`config.mk`:
```
export PLATFORM = ihp-sg13g2
export DESIGN_NAME = modbus_reg_mirror
export DESIGN_NICKNAME = d
export VERILOG_FILES = /design/src/rtl/modbus_reg_mirror.sv
export SDC_FILE = /design/constraint.sdc
export NUM_CORES = 1
export LEC_CHECK = 0
export BUFFER_PORTS_ARGS = -buffer_cell sg13g2_buf_2
export CAP_MARGIN = 30
export CORE_UTILIZATION = 52
export CTS_CLUSTER_SIZE = 6
export DETAILED_ROUTE_END_ITERATION = 7
export PLACE_DENSITY = 0.77
export SYNTH_ARGS = -nofsm -noshare
export SYNTH_HDL_FRONTEND = slang
export SYNTH_SLANG_ARGS = --single-unit
```
`constraint.sdc`:
```
create_clock -name clk -period 1.8 [get_ports clk]
set_clock_uncertainty 0.05 [all_clocks]
set_input_delay 0.09 -clock clk [delete_from_list [all_inputs] [get_ports clk]]
set_output_delay 0.09 -clock clk [all_outputs]
set_load 0.01 [all_outputs]
```
`src/rtl/modbus_reg_mirror.sv`:
```
// Modbus RTU master-side register mirror: pairs each 03/06 request with its response,
// verifies CRC and header fields, and updates a bank of 16-bit shadow registers.
module modbus_reg_mirror #(
  parameter int unsigned BASE_ADDR   = 310,
  parameter int unsigned NUM_REGS    = 10,
  parameter int unsigned TIMEOUT_CYC = 50000,
  parameter bit          CHECK_CRC   = 1'b1
) (
  input  logic                    clk,
  input  logic                    reset,
  input  logic                    tx_valid,
  input  logic [47:0]             tx_msg,
  input  logic                    rx_valid,
  input  logic [63:0]             rx_frame,
  output logic                    busy,
  output logic [16*NUM_REGS-1:0]  reg_bank,
  output logic [NUM_REGS-1:0]     reg_upd,
  output logic                    done,
  output logic [2:0]              status,
  output logic [15:0]             crc_err_cnt,
  output logic [15:0]             timeout_cnt
);

  typedef enum logic [1:0] {StIdle, StWaitRsp, StCrc, StCheck} state_e;

  state_e                  state_q, state_d;
  logic [31:0]             req_q, req_d;
  logic                    in_range_q, in_range_d;
  logic [31:0]             idx_q, idx_d;
  logic [63:0]             rsp_q, rsp_d;
  logic [15:0]             crc_q, crc_d;
  logic [2:0]              byte_cnt_q, byte_cnt_d;
  logic [31:0]             tmo_q, tmo_d;
  logic [16*NUM_REGS-1:0]  bank_q, bank_d;
  logic [NUM_REGS-1:0]     upd_q, upd_d;
  logic                    done_q, done_d;
  logic [2:0]              status_q, status_d;
  logic [15:0]             crc_cnt_q, crc_cnt_d;
  logic [15:0]             tmo_cnt_q, tmo_cnt_d;

  logic [31:0] tx_addr;
  logic [7:0]  cur_byte;
  logic [2:0]  chk_status;
  logic [15:0] chk_data;

  // Request write value is never compared; the echoed value in the response is used.
  logic unused_tx_value;
  assign unused_tx_value = ^tx_msg[47:32];

  function automatic logic [15:0] crc_step(input logic [15:0] crc, input logic [7:0] data);
    logic [15:0] c;
    c = crc ^ {8'h00, data};
    for (int k = 0; k < 8; k++) begin
      c = c[0] ? ((c >> 1) ^ 16'hA001) : (c >> 1);
    end
    return c;
  endfunction

  assign tx_addr  = {16'h0000, tx_msg[23:16], tx_msg[31:24]};
  assign cur_byte = rsp_q[{byte_cnt_q, 3'b000} +: 8];

  // Response validation in priority order; data is only meaningful when status is 0.
  always_comb begin
    chk_status = 3'd0;
    chk_data   = 16'h0000;
    if (CHECK_CRC && (crc_q != rsp_q[63:48])) begin
      chk_status = 3'd1;
    end else if (rsp_q[7:0] != req_q[7:0]) begin
      chk_status = 3'd2;
    end else if (rsp_q[15:8] == (req_q[15:8] | 8'h80)) begin
      chk_status = 3'd3;
    end else if (rsp_q[15:8] != req_q[15:8]) begin
      chk_status = 3'd2;
    end else if ((req_q[15:8] == 8'h06) &&
                 ({rsp_q[23:16], rsp_q[31:24]} != {req_q[23:16], req_q[31:24]})) begin
      chk_status = 3'd2;
    end else if (!in_range_q) begin
      chk_status = 3'd5;
    end else if (req_q[15:8] == 8'h03) begin
      if (rsp_q[23:16] != 8'h02) begin
        chk_status = 3'd2;
      end else begin
        chk_data = {rsp_q[31:24], rsp_q[39:32]};
      end
    end else begin
      chk_data = {rsp_q[39:32], rsp_q[47:40]};
    end
  end

  always_comb begin
    state_d    = state_q;
    req_d      = req_q;
    in_range_d = in_range_q;
    idx_d      = idx_q;
    rsp_d      = rsp_q;
    crc_d      = crc_q;
    byte_cnt_d = byte_cnt_q;
    tmo_d      = tmo_q;
    bank_d     = bank_q;
    upd_d      = '0;
    done_d     = 1'b0;
    status_d   = status_q;
    crc_cnt_d  = crc_cnt_q;
    tmo_cnt_d  = tmo_cnt_q;

    unique case (state_q)
      StIdle: begin
        if (tx_valid && ((tx_msg[15:8] == 8'h03) || (tx_msg[15:8] == 8'h06))) begin
          req_d      = tx_msg[31:0];
          in_range_d = (tx_addr >= BASE_ADDR) && (tx_addr < BASE_ADDR + NUM_REGS);
          idx_d      = tx_addr - BASE_ADDR;
          tmo_d      = '0;
          state_d    = StWaitRsp;
        end
      end
      StWaitRsp: begin
        // A response arriving on the expiry cycle takes precedence over the timeout.
        if (rx_valid) begin
          rsp_d      = rx_frame;
          crc_d      = 16'hFFFF;
          byte_cnt_d = '0;
          state_d    = StCrc;
        end else if (tmo_q == TIMEOUT_CYC - 1) begin
          state_d  = StIdle;
          done_d   = 1'b1;
          status_d = 3'd4;
          if (tmo_cnt_q != 16'hFFFF) tmo_cnt_d = tmo_cnt_q + 16'd1;
        end else begin
          tmo_d = tmo_q + 32'd1;
        end
      end
      StCrc: begin
        crc_d      = crc_step(crc_q, cur_byte);
        byte_cnt_d = byte_cnt_q + 3'd1;
        if (byte_cnt_q == 3'd5) state_d = StCheck;
      end
      StCheck: begin
        state_d  = StIdle;
        done_d   = 1'b1;
        status_d = chk_status;
        if (chk_status == 3'd0) begin
          for (int i = 0; i < int'(NUM_REGS); i++) begin
            if (idx_q == 32'(i)) begin
              bank_d[16*i +: 16] = chk_data;
              upd_d[i]           = 1'b1;
            end
          end
        end
        if ((chk_status == 3'd1) && (crc_cnt_q != 16'hFFFF)) crc_cnt_d = crc_cnt_q + 16'd1;
      end
      default: state_d = StIdle;
    endcase
  end

  always_ff @(posedge clk) begin
    if (reset) begin
      state_q    <= StIdle;
      req_q      <= '0;
      in_range_q <= 1'b0;
      idx_q      <= '0;
      rsp_q      <= '0;
      crc_q      <= 16'hFFFF;
      byte_cnt_q <= '0;
      tmo_q      <= '0;
      bank_q     <= '0;
      upd_q      <= '0;
      done_q     <= 1'b0;
      status_q   <= 3'd0;
      crc_cnt_q  <= '0;
      tmo_cnt_q  <= '0;
    end else begin
      state_q    <= state_d;
      req_q      <= req_d;
      in_range_q <= in_range_d;
      idx_q      <= idx_d;
      rsp_q      <= rsp_d;
      crc_q      <= crc_d;
      byte_cnt_q <= byte_cnt_d;
      tmo_q      <= tmo_d;
      bank_q     <= bank_d;
      upd_q      <= upd_d;
      done_q     <= done_d;
      status_q   <= status_d;
      crc_cnt_q  <= crc_cnt_d;
      tmo_cnt_q  <= tmo_cnt_d;
    end
  end

  assign busy        = (state_q != StIdle);
  assign reg_bank    = bank_q;
  assign reg_upd     = upd_q;
  assign done        = done_q;
  assign status      = status_q;
  assign crc_err_cnt = crc_cnt_q;
  assign timeout_cnt = tmo_cnt_q;

endmodule

```
* Yosys cells after proc, flatten, opt, wreduce, memory -nomap -nowiden
Cells that the tools add are included.
** Word-level totals
- Bits of input ports :: 116
- Memories kept :: 0
- Output and inout bits :: 207
- Latch bits :: 0
- RAM bits :: 0
- Register bits after elaboration :: 388
- Bits in read-only memories :: 0
- Logic and storage cells :: 161
** Operators by class
- Equality and inequality tests :: 34
- Bitwise gates (word level) :: 12
- Shift-type cells :: 1
- Magnitude comparators :: 2
- Mux-type cells :: 53
- Div/mod/pow operators :: 0
- Add/subtract/negate cells :: 5
- Multipliers :: 0
- Reduce and logical (&&, ||, !) cells :: 31
** Operators with widths (count)
- $mux 16 :: 17
- $eq 32x3->1 const B :: 4
- $mux 32 :: 3
- $eq 32x2->1 const B :: 2
- $eq 32x4->1 const B :: 2
- $pmux 32 s2 :: 1
- $shiftx 64x7->8 :: 1
- $reduce_and 3->1 :: 12
- $add 16x1->16 const B :: 2
- $add 32x1->32 const B :: 1
- $eq 32x1->1 const B :: 1
- $eq 32x16->1 const B :: 1
- $logic_not 32->1 :: 1
- $ne 16x16->1 :: 2
- $ne 16x16->1 const B :: 2
- $pmux 16 s2 :: 1
- $mux 3 :: 9
- $not 2->3 :: 8
- $sub 16x9->17 const B :: 1
- $eq 8x2->1 const B :: 2
- $eq 8x3->1 const B :: 2
- $ge 16x9->1 const B :: 1
- $lt 16x9->1 const B :: 1
- $ne 8x8->1 :: 2
- 24 further kinds :: 59

* Depth between registers and ports, before layout
Gate-level depths: netlist of the first run.
- Word-level depth :: 19
- Depth in mapped cells :: 13
- Mapped depth without buffers :: 8

* Worst setup path before layout of the first run
No wires, ideal clock.
- Path type :: flip-flop to flip-flop
- From :: register req_q[12]
- To :: register bank_q[70] (netlist: reg_bank[70])
- Period minus slack after synthesis :: 1.753 ns
- Arrival :: 1.586 ns
- Data required time :: 1.633 ns
- Path slack :: 0.047 ns
- Buffers on the path :: 3
- Setup time :: 0.117 ns
- Stages on the path, launching flop included :: 12
- Cells stage by stage :: dfrbpq_1 -> xor2_1 -> nor4_2 -> nand4_1 -> or4_1 -> nor4_2 -> buf_8 -> nand4_1 -> buf_8 -> buf_16 -> mux2_1 -> and2_1
** On the way
- Cells in the longest elaborated chain, start to end :: 10
- Elaborated cells between the ends (all ways) :: 21
- Classes of those cells :: eq/ne: 4; mux: 14; reduce/logical: 3
** RTL lines
- start, declared :: line 27 : logic [31:0] req_q, req_d;
- start signal, assigned :: line 173 : req_q <= req_d;
- $eq 8x2->1 :: line 79 : end else if (req_q[15:8] == 8'h03) begin
- $mux 2 :: line 79
- $mux 3 :: line 77 : end else if (!in_range_q) begin
- $mux 3 :: line 74 : end else if ((req_q[15:8] == 8'h06) &&
- $mux 3 :: line 72 : end else if (rsp_q[15:8] != req_q[15:8]) begin
- $mux 3 :: line 70 : end else if (rsp_q[15:8] == (req_q[15:8] | 8'h80)) begin
- $mux 3 :: line 68 : end else if (rsp_q[7:0] != req_q[7:0]) begin
- $mux 3 :: line 66 : if (CHECK_CRC && (crc_q != rsp_q[63:48])) begin
- $logic_not 3->1 :: line 141 : if (chk_status == 3'd0) begin
- $reduce_and 3->1 (no line)
- end signal, assigned :: line 180 : bank_q <= bank_d;
- end, declared :: line 34 : logic [16*NUM_REGS-1:0] bank_q, bank_d;
Parallel ways exist; a longest one is shown, timed or not.
A chain may end at the register's enable or synchronous reset.

* Final worst setup path of the first run
- From :: register rsp_q[5]
- To :: register bank_q[17] (netlist: reg_bank[17])
** On the way
- Cells in the longest elaborated chain, start to end :: 5
- Elaborated cells between the ends (all ways) :: 7
- Classes of those cells :: eq/ne: 1; mux: 4; reduce/logical: 2
** RTL lines
- start, declared :: line 30 : logic [63:0] rsp_q, rsp_d;
- start signal, assigned :: line 176 : rsp_q <= rsp_d;
- $ne 8x8->1 * :: line 68
- $mux 3 :: line 68
- $mux 3 :: line 66
- $logic_not 3->1 :: line 141
- $reduce_and 3->1 (no line)
Every way passes the cells marked *; elsewhere a longest branch is shown, timed or not.

==> impl_metrics.csv, run 1 <==
group,metric,value,unit
synth,ys_seq_area_share,53.3,%
finish,final_cell_mix,"tiehi, dfrbpq_1, buf_2, nand2_1, buf_1",
cts,cts_sinks,372,
global_routing,gr-total-overflow,0,
timing,timing.hold.ws,194,ps
cts,clk_latency,400,ps
cts,clkSlewWorstSetupHoldPaths,20,ps
detailed_routing,metal2_length,50800,µm
job,maxCapViolations,0,
critical_path,crit_path_start,"rsp_q[5]",
finish,regArea,18200,µm²
detailed_routing,via_per_inst,5.98,
critical_path,r2r-end,"reg_bank[17]",
cts,cts_max_path_buffers,3,
finish,drive_above_1_share,26.4,%
finish,nets,3198,
finish,design_area,49200,µm²
timing,finalHoldViolCount,0,
die,core,64800,µm²
detailed_routing,final_antenna_net_count,0,
synth,avgSynthCellArea,17.3,µm²
finish,diodes,0,
finish,multi_input_area,14500,µm²
die,io_pins,323,
cts,cts_buffers,79,
detailed_routing,wl_per_cell,31.6,µm
timing,finalSetupViolCount,168,
timing,tightest_slew,350,ps
placement,gp_congestion,0.575,
detailed_routing,dr_wl_metal4,9120,µm
hold_path,hp-class,"input pin to flop",
timing,relSlewSlack,86.0,%
finish,fin_cells,3082,
timing,drv_fanout,1,
die,taps,0,
outcome,status,"complete, but fails checks",
critical_path,r2r_slack,-260,ps
placement,port_buffers,306,
critical_path,cp-end-kind,"flop",
detailed_routing,wl,97500,µm
timing,timing.final.crit_period,2060,ps
placement,placed_cells,2835,
critical_path,worstSetupPathType,"flop to flop",
global_routing,grt.total_usage,14.4,%
global_routing,grt_pass1_wl,139000,µm
die,row_count,67,
timing,setup_tns,-29510,ps
global_routing,grt_pass1_vias,17800,
timing,fin_crit_sh,114,%
timing,finalMaxSlewViolations,0,
detailed_routing,maxUsedRoutingLayer,"Metal5",
placement,place_area,41300,µm²
die,die_area,84900,µm²
synth,ys_types,35,
critical_path,r2r_start,"rsp_q[5]",
cts,htreeDepth,4,
critical_path,endpoint,"reg_bank[17]",
power,p_leak,1440,nW
die,dieHeight,291,µm
finish,final_common_cell,"tiehi",
placement,dpl.hpwl,67300,µm
timing,rsz0062_at_grt,"true",
power,max-vdd-ir-drop,10.1,mV
timing,fmax,486,MHz
detailed_routing,dr.first_iter.drc_count,1691,
power,powerDensity,428,nW/µm²
finish,areaGrowthSynthToFinish,43.9,%
power,power,0.0211,W
cts,cts_root_buffer,"buf_8",
synth,netlist_area,34200,µm²
die,die_w,291,µm
detailed_routing,firstDrtPassIters,5,
finish,fillers,2409,
critical_path,r2r_cells,14,
synth,ys_ff_latch,372,
die,start_util,52.8,%
critical_path,worstSetupStartpointType,"flop",
critical_path,crit_required,2010,ps
synth,ys_warn_count,1,
synth,synthCells,1980,
critical_path,cp.arrival,2270,ps
cts,tritoncts,"built",
detailed_routing,metal3_length,37400,µm
outcome,violations,"fanout limit, setup timing",
detailed_routing,drc,0,
global_routing,antenna_found_initial,0,
critical_path,crit_fanout,8,
global_routing,grt_max_degree,17,
detailed_routing,vias,18400,
timing,setup_ws,-256,ps
==> cells by family (layout without fill, tap and decap cells) <==
group,after synthesis,in the layout,synth area share [%]
and+or+nand+nor,871,871,21.2
DFF,372,372,53.3
AOI/OAI and AO/OA,291,291,8.04
buffers and inverters,246,977,7.36
xor gates and xnor gates,136,136,5.77
muxes,63,63,4.28
other,1,372,0.0212
==> critical path, stage by stage (launching register included) <==
cell and delay, ps:
dfrbpq_1 180, xor2_1 120, nor4_2 180, nand4_1 180
or4_1 240, buf_1 90, or4_1 200, buf_4 110
buf_8 90, buf_1 80, a21oi_2 80, buf_8 120
buf_1 90, nand2_2 50, a21oi_2 70
==> stage by stage <==
step	worst slack (ps)	util [%]
3_5_place_dp	-336	63.7
6_report	-256	75.9
5_1_grt	-369	75.9
4_1_cts	-201	74.2
3_3_place_gp	-270	63.7
2_1_floorplan	47.1	-
==> final cells by class <==
class                           instances  share of cell area, %
Multi-Input combinational cell       1361                   29.4
Sequential cell                       372                   37.1
Timing Repair Buffer                  862                   20.2
Clock buffer                           81                   7.42
Tie cell                              372                   5.49
Inverter                               34                  0.376
==> report_power, final <==
| group | switching [W] | total (W) | internal [W] |
|---|---|---|---|
| combinational | 0.000296 | 0.000508 | 0.000211 |
| sequential | 0.00000257 | 0.0112 | 0.0112 |
| clock | 0.00290 | 0.00939 | 0.00648 |
==> repair_timing <==
item,4_1_cts,5_1_grt
endpoints found under the setup margin,167,203
setup buffers,38,85
resized for setup,216,143
hold buffers,93,0
pin swaps,77,65
hold endpoints to repair,110,0
==> synth_stat cells <==
| cell type | count | area, µm² |
|---|---|---|
| nand4_1 | 37 | 403 |
| a21oi_1 | 243 | 2200 |
| a221oi_1 | 1 | 14.5 |
| nand3b_1 | 4 | 50.8 |
| nand3_1 | 44 | 399 |
| buf_1 | 121 | 878 |
| nor4_1 | 29 | 316 |
| a21oi_2 | 14 | 203 |
| xnor2_1 | 73 | 1060 |
| or4_1 | 9 | 131 |
| and2_1 | 53 | 481 |
| buf_8 | 18 | 425 |
| and4_1 | 15 | 218 |
| nand2b_1 | 48 | 435 |
| nand2_1 | 430 | 3120 |
| dfrbpq_1 | 372 | 18200 |
| or3_1 | 3 | 38.1 |
| nor4_2 | 5 | 109 |
| mux4_1 | 16 | 610 |
| xor2_1 | 63 | 914 |
| nor2_2 | 2 | 21.8 |
| and3_1 | 3 | 38.1 |
| nor2_1 | 119 | 864 |
| a22oi_1 | 9 | 97.6 |
| inv_1 | 34 | 185 |
| nor2b_1 | 10 | 90.7 |
| or2_1 | 11 | 99.8 |
| a21o_1 | 3 | 38.1 |
| nor3_1 | 49 | 445 |
| o21ai_1 | 21 | 191 |
| tiehi | 1 | 7.26 |
| buf_4 | 34 | 494 |
| buf_16 | 5 | 227 |
| mux2_1 | 47 | 853 |
| buf_2 | 34 | 308 |
==> routing by layer <==
metal,up-vias,track usage [%]
Metal5,-,0
Metal4,24,2.19
Metal3,1030,19.8
Metal2,8654,37.7
Metal1,8711,-
==> worst min path at each step <==
stage	start	to	slack, ps	depth (start not counted)
finish	rx_frame[34]	rsp_q[34]	190	4
global placement	tx_msg[4]	req_q[4]	210	3
global route	rx_frame[34]	rsp_q[34]	140	4
floorplan	tx_msg[0]	req_q[0]	150	2
detailed placement	rx_frame[54]	rsp_q[54]	220	3
CTS	rx_frame[58]	rsp_q[58]	160	4
==> state kept, by name (all words and copies together) (netlist names) <==
signal	cells
req_q	32
status	3
tmo_q	32
done	1
byte_cnt_q	3
timeout_cnt	16
rsp_q	64
in_range_q	1
crc_err_cnt	16
reg_bank	160
crc_q	16
reg_upd	10
state_q	2
idx_q	16
(Power assumes the default switching activity.)
==> run 2: changes to the inputs <==
--- a/config.mk
+++ b/config.mk
@@ -7,6 +7,7 @@
 export LEC_CHECK = 0
 export BUFFER_PORTS_ARGS = -buffer_cell sg13g2_buf_2
 export CAP_MARGIN = 30
+export CORE_MARGIN = 20
 export CORE_UTILIZATION = 52
 export CTS_CLUSTER_SIZE = 6
 export DETAILED_ROUTE_END_ITERATION = 7
==> run 2 against run 1 <==
Effect of this change:
- critical path depth decreased by 1
- sequential share of layout area is 0.13 points higher
- first-iteration DRC count is 0.59% higher
- the flow still finishes with violations (fanout limit, setup timing)
- register-to-register slack worse by 20 ps
- power rose by 0.31%
- largest power group unchanged
- largest cell class unchanged
==> impl_metrics.csv, run 2 (synthesized netlist as in run 1, its figures left out) <==
group,metric,value,unit
outcome,status,"complete, but fails checks",
outcome,violations,"fanout limit, setup timing",
critical_path,crit_fanout,7,
detailed_routing,wl,97800,µm
critical_path,r2r_slack,-270,ps
critical_path,worstSetupPathType,"flop to flop",
job,maxCapViolations,0,
finish,largest_reg_flops,160,
die,die_area,87900,µm²
finish,areaGrowthSynthToFinish,43.3,%
finish,drive_above_1_share,25.5,%
cts,tritoncts,"built",
die,io_pins,323,
critical_path,endpoint,"reg_bank[38]",
global_routing,grt_max_degree,17,
detailed_routing,vias,18400,
global_routing,grt.total_usage,13.6,%
timing,timing.final.crit_period,2070,ps
global_routing,antenna_found_initial,0,
cts,cts_sinks,372,
timing,rsz0062_at_grt,"true",
cts,htreeDepth,4,
detailed_routing,drc,0,
timing,relSlewSlack,82.6,%
die,dieHeight,296,µm
finish,final_common_cell,"tiehi",
hold_path,hp-class,"input pin to flop",
placement,placed_cells,2843,
die,start_util,52.8,%
timing,finalMaxSlewViolations,0,
placement,port_buffers,306,
detailed_routing,metal3_length,37900,µm
critical_path,r2r-end,"reg_bank[38]",
global_routing,gr-total-overflow,0,
power,max-vdd-ir-drop,12.4,mV
timing,drv_fanout,1,
power,powerDensity,431,nW/µm²
detailed_routing,wl_per_cell,31.8,µm
detailed_routing,dr.first_iter.drc_count,1701,
placement,place_area,41400,µm²
critical_path,r2r_cells,13,
detailed_routing,metal2_length,51300,µm
die,taps,0,
detailed_routing,dr_wl_metal4,8580,µm
timing,finalSetupViolCount,168,
timing,setup_tns,-32470,ps
finish,design_area,49000,µm²
timing,fmax,482,MHz
timing,fin_crit_sh,115,%
power,p_leak,1450,nW
finish,fin_util,75.6,%
die,row_count,67,
finish,diodes,0,
critical_path,crit_required,2010,ps
timing,timing.hold.ws,30.4,ps
placement,gp_congestion,0.579,
finish,nets,3188,
detailed_routing,via_per_inst,5.99,
die,core,64800,µm²
cts,cts_max_path_buffers,3,
finish,final_cell_mix,"tiehi, dfrbpq_1, buf_2, nand2_1, buf_1",
critical_path,worstSetupStartpointType,"flop",
critical_path,crit_path_start,"rsp_q[11]",
placement,dpl.hpwl,68700,µm
critical_path,cp.arrival,2290,ps
die,die_w,296,µm
timing,finalHoldViolCount,0,
cts,cts_buffers,79,
critical_path,cp-end-kind,"flop",
detailed_routing,final_antenna_net_count,0,
finish,fin_cells,3072,
timing,setup_ws,-273,ps
global_routing,grt_pass1_vias,17600,
cts,clk_latency,400,ps
timing,tightest_slew,437,ps
global_routing,grt_pass1_wl,137000,µm
cts,cts_root_buffer,"buf_8",
critical_path,r2r_start,"rsp_q[11]",
hold_path,hold_depth,3,
cts,clkSlewWorstSetupHoldPaths,20,ps
detailed_routing,firstDrtPassIters,5,
-- run 2: changes by cell type in the layout (fill, tap and decap cells not counted), sizes merged --
cell         change
dlygate4sd2      +2
dlygate4sd3      -3
buf              -9
-- run 2: worst min-delay path by stage --
stage,startpoint,end,slack (ps)
2_1_floorplan,tx_msg[0],req_q[0],150
3_3_place_gp,rx_frame[48],rsp_q[48],210
3_5_place_dp,rx_frame[17],rsp_q[17],210
4_1_cts,tx_msg[13],state_q[0],130
5_1_grt,tx_msg[8],req_q[8],30
6_report,tx_msg[10],req_q[10],30
-- run 2: stage by stage --
step | total power, W | setup WS [ps]
2_1_floorplan | 0.0114 | 47.1
3_3_place_gp | 0.0116 | -302
3_5_place_dp | 0.0116 | -338
4_1_cts | 0.0210 | -192
5_1_grt | 0.0215 | -359
6_report | 0.0211 | -273
-- run 2: area by class of cell --
| cell class | instances | area (µm²) |
|---|---|---|
| flip-flops and latches | 372 | 18200 |
| fillers | 2455 | 15800 |
| multi-input cells | 1361 | 14300 |
| repair buffers | 852 | 9890 |
| clock buffers | 81 | 3650 |
| tie cells | 372 | 2700 |
| inverters | 34 | 185 |
-- run 2: what timing repair did --
| action | in CTS | in global routing |
|---|---|---|
| resized for setup | 107 | 226 |
| setup buffers | 21 | 40 |
| hold buffers | 92 | 0 |
| pin swaps | 37 | 90 |
| setup endpoints to repair | 168 | 219 |
| endpoints found under the hold margin | 110 | 0 |
-- run 2: worst max-delay path, stage by stage, from the launching register on --
cell,delay (ps)
dfrbpq_1,180
xor2_1,110
nor4_2,160
nand4_1,190
or4_1,220
buf_1,90
nor4_2,140
buf_8,130
buf_1,80
and4_2,250
buf_2,120
buf_1,70
nand2_1,70
a21oi_1,70
-- run 2: power by group --
group / switching [W] / internal (W)
Clock: 0.00296 / 0.00649
Sequential: 0.00000261 / 0.0112
Combinational: 0.000301 / 0.000211
Total: 0.00326 / 0.0179
-- run 2: routing by layer --
| layer | track usage [%] | part of all wire [%] | up-vias |
|---|---|---|---|
| Metal2 | 36.0 | 52 | 8650 |
| Metal3 | 18.9 | 39 | 1059 |
| Metal5 | 0 | 0.073 | - |
| Metal4 | 1.54 | 8.8 | 12 |
| Metal1 | - | - | 8691 |
==> run 3: changes to the inputs <==
--- a/config.mk
+++ b/config.mk
@@ -8,10 +8,11 @@
 export BUFFER_PORTS_ARGS = -buffer_cell sg13g2_buf_2
 export CAP_MARGIN = 30
 export CORE_MARGIN = 20
-export CORE_UTILIZATION = 52
+export CORE_UTILIZATION = 53
+export CTS_BUF_LIST = sg13g2_buf_8
 export CTS_CLUSTER_SIZE = 6
 export DETAILED_ROUTE_END_ITERATION = 7
-export PLACE_DENSITY = 0.77
+export PLACE_DENSITY = 0.78
 export SYNTH_ARGS = -nofsm -noshare
 export SYNTH_HDL_FRONTEND = slang
 export SYNTH_SLANG_ARGS = --single-unit
==> constraint.sdc (replaced) <==
create_clock -name clk -period 1.8 [get_ports clk]
set_clock_uncertainty 0.05 [all_clocks]
set_input_delay 0.36 -clock clk [delete_from_list [all_inputs] [get_ports clk]]
set_output_delay 0.36 -clock clk [all_outputs]
set_load 0.01 [all_outputs]
==> run 3 against run 2 <==
Effect of this change:
- the flow still finishes with violations (fanout limit, setup timing)
- routed wire length shrank 10%
- final cell count shrank 4.0%
- fmax rose by 2.7%
- global-route usage shrank 0.88 points
- sequential cell count is the same
- clock power down 41%
- die area down 1.6%
- non-clock buffer count decreased by 124
- critical endpoint is now reg_bank[111]
- count of clock-buffer cells in the layout stayed put
==> impl_metrics.csv, run 3 (synthesized netlist as in run 1, its figures left out) <==
group,metric,value,unit
outcome,violations,"fanout limit, setup timing",
job,maxCapViolations,0,
die,start_util,54.1,%
power,p_leak,1430,nW
die,dieHeight,294,µm
timing,setup_ws,-219,ps
finish,final_cell_mix,"tiehi, dfrbpq_1, buf_2, nand2_1, buf_1",
cts,clkSlewWorstSetupHoldPaths,30,ps
timing,timing.hold.ws,155,ps
cts,cts_root_buffer,"buf_8",
global_routing,grt_pass1_wl,126000,µm
timing,finalSetupViolCount,167,
die,row_count,66,
die,die_w,294,µm
finish,fin_cells,2948,
power,switching_share,15.0,%
power,internal_power,0.0146,W
power,combPwrFrac,2.2,%
global_routing,grt.total_usage,12.7,%
cts,cts_sinks,372,
power,clkPwrFrac,32.7,%
critical_path,r2r_slack,-220,ps
die,core,63200,µm²
outcome,status,"complete, but fails checks",
critical_path,r2r-end,"reg_bank[111]",
finish,largest_reg_flops,160,
cts,clk_latency,340,ps
detailed_routing,wl,88100,µm
critical_path,cp-end-kind,"flop",
power,seqPwrFrac,65.1,%
power,power_switching,0.00256,W
detailed_routing,drc,0,
cts,tritoncts,"built",
global_routing,grt_max_degree,17,
global_routing,grt_pass1_vias,16600,
hold_path,hp-class,"input pin to flop",
finish,drive_above_1_share,27.9,%
detailed_routing,final_antenna_net_count,0,
detailed_routing,metal2_length,47300,µm
finish,final_common_cell,"tiehi",
placement,place_area,41400,µm²
power,power,0.0171,W
timing,drv_fanout,1,
hold_path,hold_start,"rx_frame[48]",
timing,tightest_slew,425,ps
finish,fin_util,72.6,%
global_routing,gr-total-overflow,0,
detailed_routing,via_per_inst,5.80,
timing,finalMaxSlewViolations,0,
finish,areaGrowthSynthToFinish,34.2,%
global_routing,antenna_found_initial,0,
cts,cts_max_path_buffers,3,
timing,fin_crit_sh,112,%
critical_path,crit_fanout,8,
die,io_pins,323,
cts,htreeDepth,4,
timing,fmax,495,MHz
placement,gp_congestion,0.575,
critical_path,worstSetupPathType,"flop to flop",
power,powerDensity,373,nW/µm²
timing,rsz0062_at_grt,"true",
critical_path,cp.arrival,2170,ps
die,taps,0,
critical_path,worstSetupStartpointType,"flop",
hold_path,hold_depth,3,
placement,placed_cells,2823,
finish,diodes,0,
cts,postCtsHoldBufs,0,
hold_path,hold-path-endpoint,"rsp_q[48]",
die,die_area,86400,µm²
power,max-vdd-ir-drop,12.5,mV
detailed_routing,wl_per_cell,29.9,µm
finish,design_area,45900,µm²
critical_path,r2r_cells,13,
timing,finalHoldViolCount,0,
placement,dpl.hpwl,67800,µm
cts,cts_buffers,79,
timing,relSlewSlack,83.1,%
critical_path,r2r_start,"rsp_q[30]",
timing,timing.final.crit_period,2020,ps
finish,nets,3064,
placement,port_buffers,306,
detailed_routing,dr.first_iter.drc_count,1203,
detailed_routing,metal3_length,35300,µm
detailed_routing,vias,17100,
detailed_routing,dr_wl_metal4,5350,µm
critical_path,crit_required,1950,ps
detailed_routing,firstDrtPassIters,5,
-- run 3: metrics by stage --
step | setup TNS [ps] | setup WS, ps
6_report | -24860 | -219
2_1_floorplan | 0 | 47.1
3_5_place_dp | -32060 | -283
5_1_grt | -35160 | -306
4_1_cts | -14610 | -128
3_3_place_gp | -17540 | -202
-- run 3: power groups by stage --
stage / combinational, W / sequential [W] / clock, W
2_1_floorplan: 0.000185 / 0.0112 / 0
3_3_place_gp: 0.000329 / 0.0112 / 0
3_5_place_dp: 0.000333 / 0.0112 / 0
4_1_cts: 0.000340 / 0.0111 / 0.00560
5_1_grt: 0.000415 / 0.0111 / 0.00592
6_report: 0.000375 / 0.0111 / 0.00560
-- run 3: worst max-delay path, stage by stage (launching register included) --
cell	delay, ps
dfrbpq_2	200
xnor2_1	110
nand4_1	210
nor4_2	170
buf_2	130
nor4_2	70
nor4_2	190
buf_8	140
buf_16	80
nand4_1	120
buf_4	150
buf_8	90
nand2b_1	120
a21oi_2	70
-- run 3: timing repair --
| item | in CTS | in global routing |
|---|---|---|
| resized for setup | 152 | 198 |
| pin swaps | 59 | 94 |
| gates cloned | 0 | 0 |
| setup buffers | 21 | 28 |
| endpoints found under the setup margin | 165 | 193 |
-- run 3: how the worst max path moves through the flow --
stage,slack (ps),depth (start not counted),endpoint,from
floorplan,50,11,reg_bank[70],req_q[12]
global placement,-200,10,reg_bank[72],crc_q[11]
detailed placement,-280,10,reg_bank[88],rsp_q[2]
CTS,-130,12,reg_bank[103],req_q[12]
global route,-310,13,reg_bank[111],rsp_q[30]
finish,-220,13,reg_bank[111],rsp_q[30]
-- run 3: per-layer routing --
| layer | global-route usage, % | part of all wire (%) | vias up |
|---|---|---|---|
| Metal5 | 0.0280 | 0.060 | - |
| Metal2 | 32.8 | 54 | 7956 |
| Metal3 | 18.6 | 40 | 696 |
| Metal4 | 1.01 | 6.1 | 10 |
| Metal1 | - | - | 8430 |
-- run 3: cell type report --
type / count / area (µm²)
Fill cell: 2699 / 17400
Sequential cell: 372 / 18300
Clock buffer: 81 / 1910
Tie cell: 372 / 2700
Timing Repair Buffer: 728 / 8270
Multi-Input combinational cell: 1361 / 14600
Inverter: 34 / 185
